--- src/rtl/serial_add_seq.sv ---
// serial_add_seq -- bit-serial adder sequencer.
//
// Adds two WIDTH-bit operands LSB first, one bit per clock, through a single
// 1-bit full-adder cell. The carry lives in a flop between bits and the result
// is assembled in a right-shifting register, then copied to sum on completion.
//
// Optional feature macro: SERIAL_SUB_EN
//   defined   : sub=1 at accept loads ~b and forces carry-in to 1 (a - b).
//   undefined : sub is ignored; the block always computes a + b + cIn.
//
// Ports:
//   clk    in   system clock
//   rst_n  in   asynchronous active-low reset
//   start  in   request; accepted in IDLE or DONE
//   a, b   in   WIDTH-bit operands, sampled on the accepting edge
//   cIn    in   carry-in, sampled on the accepting edge
//   sub    in   subtract select (SERIAL_SUB_EN builds only)
//   busy   out  high while bits are being processed
//   done   out  one-cycle completion strobe
//   sum    out  registered result, held until the next completion
//   cOut   out  final carry-out, registered with sum
//   ovf    out  signed overflow, registered with sum

// Gate-level 1-bit full adder shared by every bit position.
module FullAdderCell (
  input  logic a,
  input  logic b,
  input  logic ci,
  output logic s,
  output logic co
);
  logic halfSum;

  assign halfSum = a ^ b;
  assign s       = halfSum ^ ci;
  assign co      = (a & b) | (ci & halfSum);
endmodule

module serial_add_seq #(
  parameter int WIDTH = 32
) (
  input  logic             clk,
  input  logic             rst_n,
  input  logic             start,
  input  logic [WIDTH-1:0] a,
  input  logic [WIDTH-1:0] b,
  input  logic             cIn,
  input  logic             sub,
  output logic             busy,
  output logic             done,
  output logic [WIDTH-1:0] sum,
  output logic             cOut,
  output logic             ovf
);
  localparam int CNT_W = $clog2(WIDTH) + 1;

  typedef enum logic [1:0] {IDLE, RUN, DONE} stateT;

  stateT            state;
  stateT            nextState;
  logic             accept;
  logic             lastBit;
  logic [WIDTH-1:0] opA;
  logic [WIDTH-1:0] opB;
  logic [WIDTH-2:0] shReg;
  logic [WIDTH-1:0] sumNext;
  logic             carry;
  logic [CNT_W-1:0] cnt;
  logic             faSum;
  logic             faCarry;
  logic [WIDTH-1:0] loadB;
  logic             loadCarry;

  // Values loaded on accept; subtraction is a + ~b + 1 through the same cell.
`ifdef SERIAL_SUB_EN
  assign loadB     = sub ? ~b : b;
  assign loadCarry = sub ? 1'b1 : cIn;
`else
  logic unusedSub;
  assign unusedSub = sub;
  assign loadB     = b;
  assign loadCarry = cIn;
`endif

  FullAdderCell fullAdder (
    .a  (opA[0]),
    .b  (opB[0]),
    .ci (carry),
    .s  (faSum),
    .co (faCarry)
  );

  assign lastBit = (cnt == CNT_W'(WIDTH - 1));

  // The result register only keeps WIDTH-1 bits; the final bit comes straight
  // from the adder on the completion edge.
  assign sumNext = {faSum, shReg};

  // State register.
  always_ff @(posedge clk or negedge rst_n) begin
    if (!rst_n) begin
      state <= IDLE;
    end else begin
      state <= nextState;
    end
  end

  // Next-state and handshake outputs; start is only honoured in IDLE or DONE,
  // which gives back-to-back operation with no idle gap.
  always_comb begin
    nextState = state;
    accept    = 1'b0;
    busy      = 1'b0;
    done      = 1'b0;
    case (state)
      IDLE: begin
        if (start) begin
          accept    = 1'b1;
          nextState = RUN;
        end
      end
      RUN: begin
        busy = 1'b1;
        if (lastBit) begin
          nextState = DONE;
        end
      end
      DONE: begin
        done = 1'b1;
        if (start) begin
          accept    = 1'b1;
          nextState = RUN;
        end else begin
          nextState = IDLE;
        end
      end
      default: nextState = IDLE;
    endcase
  end

  // Datapath: load on accept, shift one bit per RUN cycle, publish results
  // only on the last bit so sum/cOut/ovf stay stable during a later run.
  always_ff @(posedge clk or negedge rst_n) begin
    if (!rst_n) begin
      opA   <= '0;
      opB   <= '0;
      shReg <= '0;
      carry <= 1'b0;
      cnt   <= '0;
      sum   <= '0;
      cOut  <= 1'b0;
      ovf   <= 1'b0;
    end else if (accept) begin
      opA   <= a;
      opB   <= loadB;
      carry <= loadCarry;
      cnt   <= '0;
    end else if (state == RUN) begin
      opA   <= opA >> 1;
      opB   <= opB >> 1;
      shReg <= sumNext[WIDTH-1:1];
      carry <= faCarry;
      cnt   <= cnt + CNT_W'(1);
      if (lastBit) begin
        sum  <= sumNext;
        cOut <= faCarry;
        // carry still holds the carry into the MSB at this point
        ovf  <= carry ^ faCarry;
      end
    end
  end
endmodule

--- config.mk ---
export PLATFORM = asap7
export DESIGN_NAME = serial_add_seq
export DESIGN_NICKNAME = d
export VERILOG_FILES = /design/src/rtl/serial_add_seq.sv
export SDC_FILE = /design/constraint.sdc
export NUM_CORES = 1
export LEC_CHECK = 0
export ABC_AREA = 1
export BUFFER_PORTS_ARGS = -buffer_cell BUFx4_ASAP7_75t_R
export CAP_MARGIN = 20
export CORE_MARGIN = 2
export CORE_UTILIZATION = 52
export CORNER = TC
export CTS_BUF_LIST = BUFx8_ASAP7_75t_R BUFx16f_ASAP7_75t_R
export CTS_CLUSTER_DIAMETER = 8
export DETAILED_ROUTE_END_ITERATION = 8
export GPL_ROUTABILITY_DRIVEN = 0
export PLACE_DENSITY = 0.81
export REMOVE_ABC_BUFFERS = 1
export SLEW_MARGIN = 20
export SYNTH_ARGS = -nofsm -noshare
export SYNTH_HDL_FRONTEND = slang
export SYNTH_SLANG_ARGS = --single-unit
export TNS_END_PERCENT = 10
--- constraint.sdc ---
# times in ps, capacitances in fF
create_clock -name clk -period 380 [get_ports clk]
set_input_delay 38 -clock clk [delete_from_list [all_inputs] [get_ports clk]]
set_output_delay 38 -clock clk [all_outputs]
set_load 10 [all_outputs]
==> metrics.md, run 1 <==
| Metric | Value |
|---|---|
| CP Capture Type | `output port` |
| Largest net degree at the start of global routing | `126` |
| Worst skew pair latency | `77 ps` |
| # fillers | `898` |
| CP Launch Type | `register` |
| I/O Buffers | `103` |
| Clock Skew | `6.15 ps` |
| Total clock sinks | `138` |
| Fmax | `2990 MHz` |
| M2 wire length | `650 um` |
| Sw Ratio | `40.0%` |
| Die H | `17.8 um` |
| Outcome | `finished clean` |
| Max IR drop VDD | `8.86 mV` |
| Yosys reg bits | `138` |
| DRC | `0` |
| Vias | `6620` |
| Top cell type's share of synthesized area | `53.1%` |
| Final setup fails | `0` |
| Biggest area consumer among synthesized cells | `DFFASRHQNx1` |
| Mapped Cells | `588` |
| Worst EP required | `342 ps` |
| DIE WIDTH | `17.8 um` |
| Leakage power | `90.0 nW` |
| Drt first pass iters | `6` |
| Antenna viol nets, final | `0` |
| Row count | `50` |
| Crit path max fanout | `33` |
| Synthesized area | `98.5 um2` |
| Worst setup path startpoint | `state[0]` |
| Critical path's top delay family | `buffers and inverters` |
| FF-to-FF path depth | `4` |
| Synth Warn # | `1` |
| Setup_tns | `0 ps` |
| Clock share of power | `22.4%` |
| CORE AREA | `184 um2` |
| Stages on the worst setup path | `4` |
| Num CTS Buffers | `17` |
| Die area | `315 um2` |
| Share of layout cells above drive strength 1 | `30.9%` |
| Worst slew pin tran | `243 ps` |
| Hold Path Class | `in -> async` |
| Fin area | `127 um2` |
| Gr ovfl total | `0` |
| Critical R2R Capture | `opB[21]` |
| Async S/R FF share, synth | `100%` |
| Critical path's slowest cell | `DFFASRHQNx1` |
| Final Max Tran Viols | `0` |
| MaxCap Viol Count | `0` |
| First-pass GRT wire length | `3.16 mm` |
| WL M3 | `1.01 mm` |
| CTS max path bufs | `2` |
| M4 WL | `146 um` |
| Int Power | `0.00143 W` |
| Hold Vio Cnt, Final | `0` |
| Comb pwr share | `43.9%` |
| Critical R2R Launch | `state[0]` |
| Pwr dens | `18700 mW/mm2` |
| Synthesis-to-layout area growth | `29.3%` |
| Seq pwr share | `33.7%` |
| Leading post-synthesis cells by cell area | `DFFASRHQNx1 (53%), OAI21x1 (12%), AOI221x1 (6.2%)` |
| Initial Util | `53.4%` |
| Final WL | `1.90 mm` |
| Yosys cell types | `27` |
| Min cycle time layout | `335 ps` |
| CTS clk-pin slew, worst paths | `12 ps` |
| Number of global-route vias before repair | `6270` |
| Diode count | `0` |
| Arrival @ worst endpoint | `297 ps` |
| Nets | `948` |
| Avg Inst Size Synth | `0.167 um2` |
| Crit path cell chain | `INVx3, BUFx3, NOR2x1, BUFx4` |
| Final period util | `88.1%` |
| Most frequent cells in the layout | `DFFASRHQNx1 (138), TIEHIx1 (138), BUFx4 (103), OAI21x1 (102), NOR2x1 (70)` |
| CTS root buf | `BUFx8` |
| Switching Power | `0.000951 W` |
| Drt wl/cell | `1.91 um` |
| DP HPWL | `1.27 mm` |
| GRT Util Overall | `7.47%` |
| Critical Path End | `done` |
| Slew headroom | `24.0%` |
| Sequential fraction of the synthesis area | `53.1%` |
| Detailed Route Iter0 Violations | `125` |
| H-tree levels | `4` |
| Kind of critical path | `reg -> out` |
| Area after DPL | `116 um2` |
| Post-cts sizing count | `0` |
| TritonCTS clock tree | `done` |
| Largest stage delay on the critical path | `82 ps` |
| Reg2reg setup slack | `53 ps` |
| Vias per cell | `6.68` |
| Ports | `105` |
| Worst Path Buf+Inv | `3` |
| RSZ-0062 raised after global routing | `no` |
| Main flop type after synthesis | `DFFASRHQNx1` |
flip-flops by register name, indices dropped and copies added (netlist names):
signal,flops
cOut,1
ovf,1
opB,32
shReg,31
state,2
sum,32
cnt,6
carry,1
opA,32
power by group through the flow:
stage          Sequential, W  Clock (W)  Combinational, W
6_report            0.000800   0.000533           0.00104
5_1_grt             0.000811   0.000552           0.00109
4_1_cts             0.000800   0.000536           0.00105
3_5_place_dp        0.000807          0           0.00103
3_3_place_gp        0.000802          0           0.00101
2_1_floorplan       0.000791          0          0.000875
cells by family after synthesis:
family,synth area share (%)
other,0.0444
adders and majority gates,0.207
buffers and inverters,5.94
xor gates and xnor gates,0.326
and+or+nand+nor,10.8
AOI/OAI and AO/OA,29.5
DFF,53.1
cell usage after synthesis (all sizes together) (2+ instances only):
master and count:
OR3 2, AND2 29, AOI21 2, NOR2 71
OA21 28, AND3 6, AO22 2, NAND2 7
AOI22 2, OAI21 102, AOI221 30, OAI22 28
BUF 45, DFFASRHQN 138, AO21 36, INV 53
NAND3 2
per-layer routing:
| layer | track usage, % | share of wire [%] | vias to the layer above |
|---|---|---|---|
| M1 | - | - | 2450 |
| M2 | 16.0 | 34 | 3715 |
| M3 | 15.4 | 53 | 353 |
| M4 | 2.23 | 7.7 | 102 |
| M5 | 2.90 | 4.9 | 0 |
| M6 | 0 | 0 | 0 |
| M7 | 0 | 0 | - |
worst min path at each step:
stage | start | endpoint | slack, ps | cells after the start
after floorplan | rst_n | cOut | 17 | 0
after global placement | shReg[0] | sum[0] | 56 | 1
after detailed placement | shReg[30] | sum[30] | 57 | 1
after CTS | b[0] | opB[0] | 2 | 4
after global routing | b[0] | opB[0] | 2 | 4
final | rst_n | opB[15] | 5 | 2
layout make-up:
cell class | instances | area, um2 | share of cell area (%)
Sequential cell | 138 | 52.3 | 41.1
Multi-Input combinational cell | 351 | 40.3 | 31.6
Timing Repair Buffer | 179 | 16.6 | 13.1
Clock buffer | 22 | 6.18 | 4.86
Tie cell | 138 | 6.04 | 4.74
Tap cell | 100 | 2.92 | 2.29
Inverter | 53 | 2.38 | 1.87
Clock inverter | 10 | 0.598 | 0.470
metrics by stage:
| stage | hold slack (ps) | utilization, % | cells | power, W | setup slack, ps |
|---|---|---|---|---|---|
| 3_5_place_dp | 56.9 | 62.8 | 894 | 0.00184 | 61.2 |
| 4_1_cts | 2.38 | 69.0 | 991 | 0.00238 | 44.2 |
| 5_1_grt | 2.29 | 69.0 | 991 | 0.00246 | 31.9 |
| 2_1_floorplan | 16.8 | - | 680 | 0.00167 | -409 |
| 6_report | 5.18 | 69.0 | 991 | 0.00238 | 45.2 |
| 3_3_place_gp | 55.8 | 62.8 | 894 | 0.00181 | 67.6 |
timing repair:
action,CTS,global route
hold endpoints to repair,114,0
hold buffers,65,0
setup buffers,0,0
Power figures use the tool's default switching activity.
==> run 2: changes to the inputs <==
- CORE_UTILIZATION: 52 -> 40
- PLACE_DENSITY: 0.81 -> 0.67
- clock period: 380 -> 350 ps (I/O delays scaled with it)
==> run 2 against run 1 <==
Compared with the run above: critical path depth is 1 higher; count of clock-buffer cells in the layout is 5 lower; die area is 23% higher; register-to-register slack worse by 33 ps; sequential power is 8.2% higher; total power is 8.1% higher; flip-flop and latch count stayed put.
==> metrics.md, run 2 (synthesis results as in run 1) <==
| Metric | Value |
|---|---|
| Outcome | `finished clean` |
| Slew headroom | `31.4%` |
| Fin area | `128 um2` |
| FF/Latch Area | `52.3 um2` |
| CP Launch Type | `register` |
| Core Util, Final | `53.4%` |
| Worst EP required | `418 ps` |
| H-tree levels | `4` |
| Critical path's slowest cell | `DFFASRHQNx1` |
| Final setup fails | `0` |
| CTS root buf | `BUFx8` |
| Hold Vio Cnt, Final | `0` |
| DIE WIDTH | `19.7 um` |
| Worst skew pair latency | `78 ps` |
| Hold buffer count at cts | `67` |
| Arrival @ worst endpoint | `398 ps` |
| MaxCap Viol Count | `0` |
| Share of layout cells above drive strength 1 | `31.7%` |
| Setup_tns | `0 ps` |
| Hold Path Class | `in -> reg` |
| Setup Fix Bufs, Post-CTS | `0` |
| Largest stage delay on the critical path | `83 ps` |
| Biggest regs | `opA (32), opB (32), sum (32)` |
| FF-to-FF path depth | `5` |
| Final Max Tran Viols | `0` |
| Largest net degree at the start of global routing | `126` |
| Max IR drop VDD | `9.61 mV` |
| First-pass GRT wire length | `3.12 mm` |
| I/O Buffers | `103` |
| Die area | `388 um2` |
| Area after DPL | `117 um2` |
| Worst slew pin tran | `219 ps` |
| Ports | `105` |
| Crit-path most repeated cell | `OAI21x1` |
| Gr ovfl total | `0` |
| Finished Layout Cells | `1012` |
| Kind of critical path | `reg -> reg` |
| Synthesis-to-layout area growth | `30.3%` |
| Diode count | `0` |
| Die H | `19.7 um` |
| Leakage power | `91.1 nW` |
| CORE AREA | `240 um2` |
| Pwr dens | `20000 mW/mm2` |
| DP HPWL | `1.24 mm` |
| Number of global-route vias before repair | `6201` |
| Total clock sinks | `138` |
| # fillers | `1239` |
| Antenna viol nets, final | `0` |
| Min cycle time layout | `329 ps` |
| Multi-input gate area | `40.3 um2` |
| Cell count of the worst hold path | `4` |
| DRC | `0` |
| Crit path cell chain | `INVx3, NAND2x2, BUFx24, OAI21x1, OAI21x1` |
| Detailed Route Iter0 Violations | `228` |
| Post-cts sizing count | `0` |
| TritonCTS clock tree | `done` |
| Fin worst setup slack | `20.6 ps` |
| CTS clk-pin slew, worst paths | `14 ps` |
| Fmax | `3040 MHz` |
| Drt first pass iters | `3` |
| Row count | `57` |
| Most frequent cells in the layout | `DFFASRHQNx1 (138), TIEHIx1 (138), BUFx4 (103), OAI21x1 (102), NOR2x1 (70)` |
| Crit path max fanout | `125` |
| Inst Count DP | `911` |
| DP Worst Slack | `57.1 ps` |
| CTS max path bufs | `2` |
| Drt wl/cell | `1.86 um` |
| Critical path's top delay family | `buffers and inverters` |
| Initial Util | `41.0%` |
| Vias | `6534` |
| Vias per cell | `6.46` |
| GRT Util Overall | `6.06%` |
| RSZ-0062 raised after global routing | `no` |
| Final WL | `1.88 mm` |
| Worst Path Buf+Inv | `2` |
| Clock Skew | `5.68 ps` |
| CP Capture Type | `register` |
| Stages on the worst setup path | `5` |
| Num CTS Buffers | `17` |
| Nets | `955` |
| Final period util | `94.1%` |
## run 2: cell count changes in the layout (fill, tap and decap cells not counted), sizes merged
cell	previous run	this run
INV	63	68
BUF	201	203
## run 2: area by class of cell
| class | count | share of cell area (%) |
|---|---|---|
| multi-input cells | 351 | 31.4 |
| repair buffers | 186 | 13.6 |
| clock buffers | 17 | 4.14 |
| tie cells | 138 | 4.70 |
| clock inverters | 15 | 0.966 |
| well taps | 114 | 2.59 |
| inverters | 53 | 1.85 |
| flip-flops and latches | 138 | 40.8 |
## run 2: power by group
| group | internal (W) | switching (W) | total (W) |
|---|---|---|---|
| combinational | 0.000449 | 0.000689 | 0.00114 |
| clock | 0.000340 | 0.000225 | 0.000565 |
| sequential | 0.000729 | 0.000136 | 0.000866 |
## run 2: through the flow
step | hold slack (ps) | total power (W)
3_5_place_dp | 56.5 | 0.00200
4_1_cts | 0.186 | 0.00259
2_1_floorplan | 13.8 | 0.00181
6_report | 2.26 | 0.00257
5_1_grt | 0.0760 | 0.00266
3_3_place_gp | 56.2 | 0.00200
## run 2: worst paths after layout
check,slack (ps),from,endpoint
min in group asynchronous,6,rst_n,sum[24]
min reg2reg,56,shReg[0],sum[0]
min,2,a[24],opA[24]
max reg2reg,21,state[0],sum[13]
max in group asynchronous,225,rst_n,opA[15]
max,21,state[0],sum[13]
## run 2: per-layer routing
metal / global-route usage (%) / vias to the layer above / routed length [um]
M6: 0 / 0 / 0
M3: 12.0 / 302 / 926
M7: 0 / - / 0
M2: 13.8 / 3683 / 729
M5: 2.19 / 0 / 95
M1: - / 2464 / -
M4: 1.68 / 85 / 130
## run 2: worst min-delay path, cell delays in order
cell     delay, ps
BUFx2           15
BUFx4           24
NOR2x1          11
OAI22x1          8
